[src/rtl/microbot_pkg.sv]
// Shared types for the microbot maneuver sequencer: state encoding and H-bridge motor nibbles.
package microbot_pkg;

    typedef enum logic [2:0] {
        S_IDLE     = 3'd0,
        S_FORWARD  = 3'd1,
        S_DEADTIME = 3'd2,
        S_BACKUP   = 3'd3,
        S_TURN_L   = 3'd4,
        S_TURN_R   = 3'd5,
        S_FAULT    = 3'd6
    } state_t;

    // Nibble order {motorA_d, motorA_i, motorB_d, motorB_i}
    localparam logic [3:0] MOT_OFF = 4'b0000;
    localparam logic [3:0] MOT_FWD = 4'b1010;
    localparam logic [3:0] MOT_REV = 4'b0101;
    localparam logic [3:0] MOT_TR  = 4'b1001;
    localparam logic [3:0] MOT_TL  = 4'b0110;

    function automatic logic [3:0] motor_code(input state_t s);
        case (s)
            S_FORWARD: motor_code = MOT_FWD;
            S_BACKUP:  motor_code = MOT_REV;
            S_TURN_R:  motor_code = MOT_TR;
            S_TURN_L:  motor_code = MOT_TL;
            default:   motor_code = MOT_OFF;
        endcase
    endfunction

endpackage

[src/rtl/microbot_sensor_debounce.sv]
// Two-flop synchronizer followed by a consecutive-sample debouncer for one raw sensor pin.
module microbot_sensor_debounce #(
    parameter int DEBOUNCE_CYCLES = 4
) (
    input  logic clk,
    input  logic reset,
    input  logic raw,
    output logic db
);

    localparam int CW = $clog2(DEBOUNCE_CYCLES + 1);

    logic          sync_p0;
    logic          sync_p1;
    logic [CW-1:0] cnt;

    always_ff @(posedge clk) begin
        if (reset) begin
            sync_p0 <= 1'b0;
            sync_p1 <= 1'b0;
            cnt     <= '0;
            db      <= 1'b0;
        end else begin
            sync_p0 <= raw;
            sync_p1 <= sync_p0;
            // Any sample agreeing with the current output restarts the count
            if (sync_p1 == db) begin
                cnt <= '0;
            end else if (cnt == CW'(DEBOUNCE_CYCLES - 1)) begin
                db  <= sync_p1;
                cnt <= '0;
            end else begin
                cnt <= cnt + CW'(1);
            end
        end
    end

endmodule

[src/rtl/microbot_maneuver_sequencer.sv]
// Timed maneuver FSM driving the H-bridge nibble: forward, back-off, turn, with dead-time
// between drive directions and a retry limit that latches a fault when boxed in.
module microbot_maneuver_sequencer
    import microbot_pkg::*;
#(
    parameter int DEBOUNCE_CYCLES = 4,
    parameter int DEADTIME_CYCLES = 8,
    parameter int BACKUP_CYCLES   = 64,
    parameter int TURN_CYCLES     = 32,
    parameter int PROGRESS_CYCLES = 16,
    parameter int MAX_RETRIES     = 3,
    parameter int CNT_W           = 8
) (
    input  logic       clk,
    input  logic       reset,
    input  logic       enable,
    input  logic       f_sensor,
    input  logic       l_sensor,
    input  logic       r_sensor,
    output logic [3:0] motors,
    output logic [2:0] state_o,
    output logic       fault,
    output logic [1:0] retry_cnt
);

    localparam logic [CNT_W-1:0] DT_LAST   = CNT_W'(DEADTIME_CYCLES - 1);
    localparam logic [CNT_W-1:0] BK_LAST   = CNT_W'(BACKUP_CYCLES - 1);
    localparam logic [CNT_W-1:0] TURN_LAST = CNT_W'(TURN_CYCLES - 1);
    localparam logic [CNT_W-1:0] PROG_LAST = CNT_W'(PROGRESS_CYCLES - 1);
    localparam logic [1:0]       RETRY_MAX = 2'(MAX_RETRIES);

    logic f_db, l_db, r_db;

    microbot_sensor_debounce #(.DEBOUNCE_CYCLES(DEBOUNCE_CYCLES)) u_db_f (
        .clk(clk), .reset(reset), .raw(f_sensor), .db(f_db)
    );
    microbot_sensor_debounce #(.DEBOUNCE_CYCLES(DEBOUNCE_CYCLES)) u_db_l (
        .clk(clk), .reset(reset), .raw(l_sensor), .db(l_db)
    );
    microbot_sensor_debounce #(.DEBOUNCE_CYCLES(DEBOUNCE_CYCLES)) u_db_r (
        .clk(clk), .reset(reset), .raw(r_sensor), .db(r_db)
    );

    state_t             state, state_n;
    state_t             pending, pending_n;
    logic [CNT_W-1:0]   dwell, dwell_n;
    logic [1:0]         retry_n;
    logic [1:0]         retry_inc;
    state_t             backup_target;

    // Entering BACKUP consumes a retry; the attempt that reaches the limit faults instead
    assign retry_inc     = (retry_cnt == RETRY_MAX) ? retry_cnt : retry_cnt + 2'd1;
    assign backup_target = (retry_inc == RETRY_MAX) ? S_FAULT : S_BACKUP;

    always_comb begin
        state_n   = state;
        pending_n = pending;
        retry_n   = retry_cnt;
        if (state == S_FAULT) begin
            if (!enable) begin
                state_n = S_IDLE;
                retry_n = '0;
            end
        end else if (!enable) begin
            state_n   = S_IDLE;
            pending_n = S_IDLE;
        end else begin
            case (state)
                S_IDLE: begin
                    if (f_db) begin
                        state_n = backup_target;
                        retry_n = retry_inc;
                    end else begin
                        state_n = S_FORWARD;
                    end
                end
                S_FORWARD: begin
                    if (f_db) begin
                        state_n   = S_DEADTIME;
                        pending_n = S_BACKUP;
                    end else if (dwell == PROG_LAST) begin
                        retry_n = '0;
                    end
                end
                S_BACKUP: begin
                    if (dwell == BK_LAST) begin
                        state_n   = S_DEADTIME;
                        pending_n = (!l_db && r_db) ? S_TURN_L : S_TURN_R;
                    end
                end
                S_TURN_L, S_TURN_R: begin
                    if (dwell == TURN_LAST) begin
                        state_n   = S_DEADTIME;
                        pending_n = S_FORWARD;
                    end
                end
                S_DEADTIME: begin
                    if (dwell == DT_LAST) begin
                        if (pending == S_BACKUP) begin
                            state_n = backup_target;
                            retry_n = retry_inc;
                        end else begin
                            state_n = pending;
                        end
                    end
                end
                default: state_n = S_IDLE;
            endcase
        end

        // Dwell restarts on every state change and saturates while a state is held
        if ((state_n != state) || !enable) begin
            dwell_n = '0;
        end else if (dwell != '1) begin
            dwell_n = dwell + CNT_W'(1);
        end else begin
            dwell_n = dwell;
        end
    end

    always_ff @(posedge clk) begin
        if (reset) begin
            state     <= S_IDLE;
            pending   <= S_IDLE;
            dwell     <= '0;
            retry_cnt <= '0;
            motors    <= MOT_OFF;
            fault     <= 1'b0;
        end else begin
            state     <= state_n;
            pending   <= pending_n;
            dwell     <= dwell_n;
            retry_cnt <= retry_n;
            motors    <= motor_code(state_n);
            fault     <= (state_n == S_FAULT);
        end
    end

    assign state_o = state;

endmodule

[config.mk]
export PLATFORM = asap7
export DESIGN_NAME = microbot_maneuver_sequencer
export DESIGN_NICKNAME = d
export VERILOG_FILES = /design/src/rtl/microbot_pkg.sv /design/src/rtl/microbot_sensor_debounce.sv /design/src/rtl/microbot_maneuver_sequencer.sv
export SDC_FILE = /design/constraint.sdc
export NUM_CORES = 1
export LEC_CHECK = 0
export ABC_AREA = 1
export CAP_MARGIN = 20
export CORE_MARGIN = 1
export CORE_UTILIZATION = 65
export CORNER = BC
export DETAILED_ROUTE_END_ITERATION = 12
export DONT_BUFFER_PORTS = 1
export PLACE_DENSITY = 0.89
export REMOVE_ABC_BUFFERS = 1
export SLEW_MARGIN = 10
export SYNTH_ARGS = -nofsm -noshare
export SYNTH_HDL_FRONTEND = slang
export SYNTH_SLANG_ARGS = --single-unit
[constraint.sdc]
# times in ps, capacitances in fF
create_clock -name clk -period 660 [get_ports clk]
set_clock_uncertainty 10 [all_clocks]
set_input_delay 132 -clock clk [delete_from_list [all_inputs] [get_ports clk]]
set_output_delay 132 -clock clk [all_outputs]
set_load 0.5 [all_outputs]
==> results of run 1 <==
[metal layers]
metal / routed length, um / GRT usage
M2: 178 / 0.168
M5: 9 / 0.0231
M4: 46 / 0.0339
M7: 0 / 0
M3: 210 / 0.146
M6: 0 / 0
[worst max path at each step]
| stage | end | slack, ps | cells past startpoint |
|---|---|---|---|
| floorplan | motors[0] | 419 | 6 |
| global placement | dwell[5] | 412 | 5 |
| detailed placement | dwell[5] | 410 | 5 |
| CTS | state_o[0] | 384 | 1 |
| global route | state_o[0] | 379 | 1 |
| finish | state_o[0] | 384 | 1 |
[cell families after synthesis]
family,synth area share
compound gates,0.201
xor+xnor,0.0151
flops,0.347
simple gates,0.357
buf+inv,0.0804
[power by group]
| part | total (mW) | internal (mW) | switching, mW |
|---|---|---|---|
| clock network | 0.0674 | 0.0354 | 0.0320 |
| logic | 0.0115 | 0.00436 | 0.00709 |
| registers | 0.0919 | 0.0901 | 0.00178 |
[Yosys cell counts (2+ instances only)]
cell,instances,area share
NAND2x1,30,0.080
NOR2x2,5,0.022
OA211x2,4,0.014
OR2x2,2,0.0053
OR3x1,2,0.0053
INVx1,42,0.056
AO21x1,9,0.024
DFFHQNx1,39,0.35
BUFx6f,2,0.0089
XOR2x2,2,0.0098
NOR2x1,38,0.10
NAND2x2,7,0.031
NOR3x1,8,0.039
BUFx2,2,0.0044
AOI21x1,25,0.089
INVx6,2,0.0071
OAI21x1,13,0.046
AND3x1,7,0.019
OA21x2,6,0.019
AND2x2,15,0.040
[final cells by class]
class | instances | area, um2 | share of cell area
Multi-Input combinational cell | 179 | 18.8 | 0.539
Sequential cell | 39 | 11.4 | 0.326
Inverter | 46 | 2.20 | 0.0630
Tap cell | 52 | 1.52 | 0.0434
Clock buffer | 7 | 0.919 | 0.0263
Clock inverter | 1 | 0.102 | 0.00292
[registers in the layout, summed over array words and instances (netlist names)]
register and flops:
dwell 8, motors 4, pending 3, state_o 3, u_db_f.cnt 3, u_db_l.cnt 3
u_db_r.cnt 3, retry_cnt 2, fault 1, u_db_f.db 1, u_db_f.sync_p0 1, u_db_f.sync_p1 1
u_db_l.db 1, u_db_l.sync_p0 1, u_db_l.sync_p1 1, u_db_r.db 1, u_db_r.sync_p0 1, u_db_r.sync_p1 1
[placed cells by master (no fill, tap or decap), types with 2 or more instances in the layout]
cell | synthesis | routed
INVx1 | 42 | 42
DFFHQNx1 | 39 | 39
NOR2x1 | 38 | 38
NAND2x1 | 30 | 30
AOI21x1 | 25 | 25
AND2x2 | 15 | 15
OAI21x1 | 13 | 13
AO21x1 | 9 | 9
NOR3x1 | 8 | 8
AND3x1 | 7 | 7
NAND2x2 | 7 | 7
OA21x2 | 6 | 6
NOR2x2 | 5 | 5
BUFx2 | 2 | 5
OA211x2 | 4 | 4
INVx6 | 2 | 2
OR2x2 | 2 | 2
OR3x1 | 2 | 2
XOR2x2 | 2 | 2
==> impl_metrics.json, run 1 <==
{
  "cts_hold_buf": 0,
  "slew_viol_final": 0,
  "wl_um": 444,
  "start_kind": "flip-flop",
  "dieHeight_um": 9.11,
  "dpl.cell_count": 316,
  "synthArstFlopShare": 0,
  "final_core_util": 0.703,
  "reg2reg_from": "state_o[0]",
  "tightest_slew_ps": 79.8,
  "nets": 277,
  "routabilityCongestion": 0.514,
  "pre_cts_ws_ps": 410,
  "yosysWarnings": 1,
  "setup_viol": 0,
  "drt_iter0_drc": 33,
  "drive_above_1_share": 0.199,
  "relSlewSlack": 0.751,
  "core_area_um2": 49.7,
  "worstPathArrival_ps": 134,
  "diodes": 0,
  "placed_cell_area_um2": 33.9,
  "p_leak_nw": 21.2,
  "post_cts_resize_count": 0,
  "std_cell_rows": 26,
  "grt_pass1_vias": 1917,
  "fillCellCount": 253,
  "initial_core_util": 0.661,
  "required_ps": 518,
  "cts_setup_buffers": 0,
  "hold_viol": 0,
  "endpoint_kind": "output pin",
  "clk_latency_ps": 40,
  "worstPathCellList": "INVx6",
  "critPathSlowestCell": "DFFHQNx1",
  "yosysSeqAreaShare": 0.347,
  "crit_fanout": 8,
  "stdcell_area_um2": 34.9,
  "cts.sinks": 39,
  "total_power_mw": 0.171,
  "vdd_drop_max_mv": 1.36,
  "clockRootBuffer": "BUFx2",
  "wire_per_inst_um": 1.37,
  "synth.distinct_cells": 28,
  "ff2ff_setup_slack_ps": 414,
  "worstHoldStart": "u_db_r.sync_p0",
  "die-area_um2": 82.9,
  "grt_pass1_wl_um": 775,
  "path_clk_slew_ps": 28,
  "cp_slowest_stage_delay_ps": 70,
  "syn_area_um2": 32.8,
  "ant_nets": 0,
  "clockBufferDepth": 2,
  "cts_tree": "built",
  "critPathBufInv": 1,
  "status": "completed",
  "worstHoldPathCells": 1,
  "synth-seq-cells": 39,
  "crit_type": "reg2out",
  "synth_ff_type": "DFFHQNx1",
  "viasPerCell": 6.04,
  "vias": 1957,
  "drv_cap": 0,
  "ioPinCount": 16,
  "h-tree-depth": 2,
  "overflow": 0,
  "hp-class": "reg2reg",
  "critPathTopFamily": "flip-flops",
  "portBuffers": 0,
  "period_needed_ps": 276,
  "synthCells": 268,
  "grt_max_degree": 14,
  "syn_avg_cell_area_um2": 0.122,
  "die_w_um": 9.11,
  "area_growth_pct": 6.40,
  "setup_tns_ps": 0,
  "layout_setup_ws_ps": 384,
  "drc": 0,
  "crit_path_start": "state_o[0]",
  "r2r-end": "dwell[4]",
  "hold_end": "u_db_r.sync_p1",
  "dp_hpwl_um": 372,
  "grt_use_total": 0.0759,
  "instances_no_fill": 324,
  "period_share": 0.419,
  "cts_buffers": 5,
  "whs_ps": 23.8,
  "rsz0062_at_grt": "no",
  "max_freq_mhz": 3620,
  "drt_pass1_iterations": 2,
  "p_per_area_nw_per_um2": 4890,
  "reg2regPathDepth": 7
}
No activity file was read; power rests on OpenSTA's default activity.
==> inputs of run 2 (changes only) <==
- CORE_UTILIZATION: 65 -> 63
- PLACE_DENSITY: 0.89 -> 0.86
- clock period: 660 -> 270 ps (I/O delays scaled with it)
==> run 2 against run 1 <==
  * Non-clock buffer count increased by 6
  * Highest routed layer unchanged
  * Cell area increased by 0.29%
  * Wire length is 4.5% higher
  * Power increased by 120%
  * Register-to-register slack worse by 390 ps
  * Critical path type is now reg2reg
  * Sequential cell count unchanged
  * Sequential share of layout area decreased by 0.095 points
  * Largest power group unchanged
  * Final cell count grew 1.9%
  * Sequential power rose by 140%
  * Setup slack worse by 360 ps
==> impl_metrics.json, run 2 (synthesized netlist as in run 1, its figures left out) <==
{
  "max_freq_mhz": 4060,
  "h-tree-depth": 2,
  "crit_fanout": 8,
  "cts_setup_buffers": 0,
  "reg2regPathDepth": 9,
  "die_w_um": 9.22,
  "clk_latency_ps": 42,
  "drt_iter0_drc": 20,
  "start_kind": "flip-flop",
  "p_per_area_nw_per_um2": 10700,
  "crit_type": "reg2reg",
  "overflow": 0,
  "period_share": 0.912,
  "nets": 283,
  "tightest_slew_ps": 58.4,
  "endpoint_kind": "flip-flop",
  "grt_pass1_vias": 1943,
  "relSlewSlack": 0.817,
  "largest_register": "dwell",
  "wl_um": 464,
  "status": "completed",
  "rsz0062_at_grt": "no",
  "path_clk_slew_ps": 33,
  "drive_above_1_share": 0.216,
  "worstPathArrival_ps": 266,
  "dp_hpwl_um": 372,
  "wl_m4_um": 40,
  "top_regs": "dwell x8, motors x4",
  "die-area_um2": 85.0,
  "viasPerCell": 6.05,
  "ff2ff_setup_slack_ps": 24,
  "setup_viol": 0,
  "diodes": 0,
  "required_ps": 290,
  "ioPinCount": 16,
  "cts_tree": "built",
  "post_cts_resize_count": 0,
  "drt-m2-wl_um": 195,
  "grt_pass1_wl_um": 826,
  "wire_per_inst_um": 1.41,
  "slew_viol_final": 0,
  "cts_buffers": 5,
  "drc": 0,
  "final_cell_mix": "INVx1, DFFHQNx1, NOR2x1, NAND2x1, AOI21x1",
  "ant_nets": 0,
  "portBuffers": 0,
  "period_needed_ps": 246,
  "hp-class": "in2reg",
  "cts_hold_buf": 4,
  "largest_reg_flops": 8,
  "vias": 1996,
  "worstHoldPathCells": 3,
  "dieHeight_um": 9.22,
  "drv_cap": 0,
  "placed_cell_area_um2": 34.1,
  "grt_use_total": 0.0733,
  "drt_pass1_iterations": 3,
  "initial_core_util": 0.651,
  "core_area_um2": 50.4,
  "p_leak_nw": 21.2,
  "clockRootBuffer": "BUFx2",
  "setup_tns_ps": 0,
  "vdd_drop_max_mv": 3.14,
  "routabilityCongestion": 0.535,
  "area_growth_pct": 6.71,
  "cts.sinks": 39,
  "stdcell_area_um2": 35.0,
  "layout_commonest_cell": "INVx1",
  "std_cell_rows": 26,
  "hold_viol": 0,
  "clockBufferDepth": 2,
  "wl_m3_um": 220,
  "grt_max_degree": 15,
  "fillCellCount": 271
}
[run 2: changes by cell type in the layout (fill, tap and decap cells not counted)]
cell    previous run  this run
BUFx24             1         0
BUFx3              0         2
BUFx4f             1         0
INVx6              2         3
BUFx2              5         9
INVx3              1         2
[run 2: where the power goes]
group / leakage [nW] / internal (mW) / switching, mW
logic: 14.4 / 0.0119 / 0.0192
registers: 6.39 / 0.220 / 0.00390
clock network: 0.446 / 0.0348 / 0.0857
[run 2: path summary, 6_finish.rpt]
check / from / endpoint
max reg2reg: state_o[1] / dwell[5]
max: state_o[1] / dwell[5]
min reg2reg: u_db_f.sync_p0 / u_db_f.sync_p1
min: reset / u_db_f.cnt[0]
[run 2: per-stage QoR]
step	setup slack, ps	cells	util	power (mW)	hold slack [ps]
2_1_floorplan	43.5	264	-	0.259	22.4
3_3_place_gp	32.4	318	0.676	0.261	22.7
3_5_place_dp	30.5	318	0.676	0.262	23.3
4_1_cts	24.5	330	0.695	0.376	4.89
5_1_grt	14.8	330	0.695	0.383	4.14
6_report	23.9	330	0.695	0.376	4.18
[run 2: routing by layer]
layer	global-route usage	part of all wire
M3	0.148	0.47
M6	0	0
M2	0.162	0.42
M4	0.0300	0.086
M7	0	0
M5	0.0149	0.015
[run 2: layout make-up]
cell class	count	area, um2	share of cell area
clock buffer	5	0.365	0.0104
multi-input combinational	179	18.8	0.537
sequential	39	11.4	0.325
timing repair buffer	6	0.467	0.0133
clock inverter	3	0.292	0.00833
tap	52	1.52	0.0433
inverter	46	2.20	0.0629
[run 2: worst max-delay path, stage by stage, from the launching register on]
cell	delay (ps)
DFFHQNx1	65
INVx6	13
NAND2x2	17
NOR2x2	16
NAND2x2	15
NOR2x2	10
OAI21x1	24
XOR2x1	25
NAND2x2	22
NOR3x1	13
==> inputs of run 3 (changes only) <==
- BUFFER_PORTS_ARGS: unset -> -buffer_cell BUFx2_ASAP7_75t_R
- CORE_UTILIZATION: 63 -> 61
- DONT_BUFFER_PORTS: 1 -> unset
- PLACE_DENSITY: 0.86 -> 0.87
- SKIP_CTS_REPAIR_TIMING: unset -> 1
- SYNTH_HIERARCHICAL: unset -> 1
- SYNTH_MINIMUM_KEEP_SIZE: unset -> 0
==> run 3 against run 2 <==
  * Global-route usage decreased by 0.45 points
  * Largest power group unchanged
  * Sequential cell count unchanged
  * Area after synthesis increased by 6.8%
==> impl_metrics.json, run 3 <==
{
  "rsz0062_at_grt": "no",
  "layout_commonest_cell": "DFFHQNx1",
  "synth_top_cell_by_area": "DFFHQNx1",
  "drt-m2-wl_um": 186,
  "largest_reg_flops": 8,
  "slew_viol_final": 0,
  "synth-seq-cells": 39,
  "diodes": 0,
  "ioPinCount": 16,
  "wl_m4_um": 34,
  "setup_viol": 0,
  "portBuffers": 15,
  "h-tree-depth": 2,
  "syn_avg_cell_area_um2": 0.135,
  "wl_m3_um": 232,
  "seqPwrFrac": 0.565,
  "hold_viol": 0,
  "start_kind": "flip-flop",
  "synthArstFlopShare": 0,
  "grt_pass1_vias": 1921,
  "syn_area_um2": 35.1,
  "top_regs": "dwell x8, motors x4",
  "ant_nets": 0,
  "grt_pass1_wl_um": 807,
  "p_leak_nw": 23.5,
  "area_growth_pct": 8.61,
  "dp_hpwl_um": 378,
  "power_frac_comb": 0.107,
  "drive_above_1_share": 0.352,
  "relSlewSlack": 0.767,
  "whs_ps": 13.8,
  "crit_type": "reg2reg",
  "path_clk_slew_ps": 27,
  "largest_register": "dwell",
  "tightest_slew_ps": 74.5,
  "routabilityCongestion": 0.538,
  "viasPerCell": 5.80,
  "grt_use_total": 0.0688,
  "wire_per_inst_um": 1.37,
  "clk_latency_ps": 40,
  "core_area_um2": 54.7,
  "drv_cap": 0,
  "dieHeight_um": 9.58,
  "period_share": 0.925,
  "worstPathArrival_ps": 270,
  "synthTopCellsByArea": "DFFHQNx1, NAND2x2, NOR3x1",
  "synthTopCellsByCount": "DFFHQNx1, INVx1, NOR2x1",
  "synth_ff_type": "DFFHQNx1",
  "period_needed_ps": 250,
  "cts.sinks": 39,
  "setup_tns_ps": 0,
  "clockRootBuffer": "BUFx2",
  "final_cell_mix": "DFFHQNx1, INVx1, BUFx2, NOR2x1, NAND2x1",
  "drt_pass1_iterations": 3,
  "grt_max_degree": 14,
  "clockBufferDepth": 2,
  "cts_tree": "built",
  "pre_cts_ws_ps": 23.6,
  "wl_um": 460,
  "power.share.clock": 0.328,
  "seqCellArea_um2": 11.4,
  "std_cell_rows": 27,
  "nets": 286,
  "status": "completed",
  "p_int_mw": 0.296,
  "synth_top_area_frac": 0.324,
  "netSwitchingFraction": 0.260,
  "fillCellCount": 292,
  "yosysWarnings": 35,
  "synthCells": 260,
  "hp-class": "in2reg",
  "die-area_um2": 91.8,
  "p_per_area_nw_per_um2": 10500,
  "endpoint_kind": "flip-flop",
  "crit_fanout": 6,
  "yosysMostFrequentCell": "DFFHQNx1",
  "p_sw_mw": 0.104,
  "drt_iter0_drc": 19,
  "cts_buffers": 5,
  "layout_setup_ws_ps": 20.3,
  "required_ps": 290,
  "multiInputGateArea_um2": 20.6,
  "drc": 0,
  "overflow": 0,
  "die_w_um": 9.58,
  "max_freq_mhz": 4000,
  "vdd_drop_max_mv": 2.42,
  "initial_core_util": 0.641,
  "synth.distinct_cells": 34,
  "yosysSeqAreaShare": 0.324,
  "vias": 1944
}
-- run 3: layer usage --
layer | track usage | up-vias | part of all wire
M3 | 0.140 | 48 | 0.50
M7 | 0 | - | 0
M4 | 0.0246 | 9 | 0.074
M6 | 0 | 0 | 0
M1 | - | 844 | -
M5 | 0.0191 | 0 | 0.015
M2 | 0.150 | 1043 | 0.40
-- run 3: kinds of logic after synthesis --
kind of cell / Yosys count / share of synthesized area
compound gates: 38 / 0.123
xor+xnor: 6 / 0.0279
flops: 39 / 0.324
simple gates: 126 / 0.438
buf+inv: 51 / 0.0869
-- run 3: per-stage QoR --
| step | power, mW | util | instances | cell area (um2) |
|---|---|---|---|---|
| 6_report | 0.400 | 0.696 | 335 | 38.1 |
| 2_1_floorplan | 0.268 | - | 256 | 34.5 |
| 3_3_place_gp | 0.277 | 0.682 | 327 | 37.3 |
| 3_5_place_dp | 0.277 | 0.682 | 327 | 37.3 |
| 5_1_grt | 0.408 | 0.696 | 335 | 38.1 |
| 4_1_cts | 0.400 | 0.696 | 335 | 38.1 |
-- run 3: area by class of cell --
class | instances | area share
multi-input cells | 170 | 0.542
flip-flops and latches | 39 | 0.299
inverters | 47 | 0.0651
well taps | 54 | 0.0414
repair buffers | 17 | 0.0333
clock buffers | 8 | 0.0195
-- run 3: critical path: stages, from the launching register on --
cell      delay (ps)
DFFHQNx1          69
NAND2x2           26
NOR2x1            20
NAND2x1           13
NAND2x1           11
NOR2x2            13
NAND2x2           10
NAND2x2           15
INVx2             12
OR3x1             27
AOI21x1           11
-- run 3: final timing paths --
check        cells past startpoint             end  slack, ps            from
max reg2reg                     10       motors[2]         20      state_o[2]
min                              2  u_db_r/sync_p0         14        r_sensor
min reg2reg                      1  u_db_r/sync_p1         24  u_db_r/sync_p0
max                             10       motors[2]         20      state_o[2]
-- run 3: power groups by stage --
stage                     logic (mW)  registers, mW  clock network, mW
after floorplan               0.0339          0.234                  0
after global placement        0.0426          0.234                  0
after detailed placement      0.0428          0.234                  0
after CTS                     0.0429          0.226              0.132
after global routing          0.0444          0.226              0.137
final                         0.0427          0.226              0.131
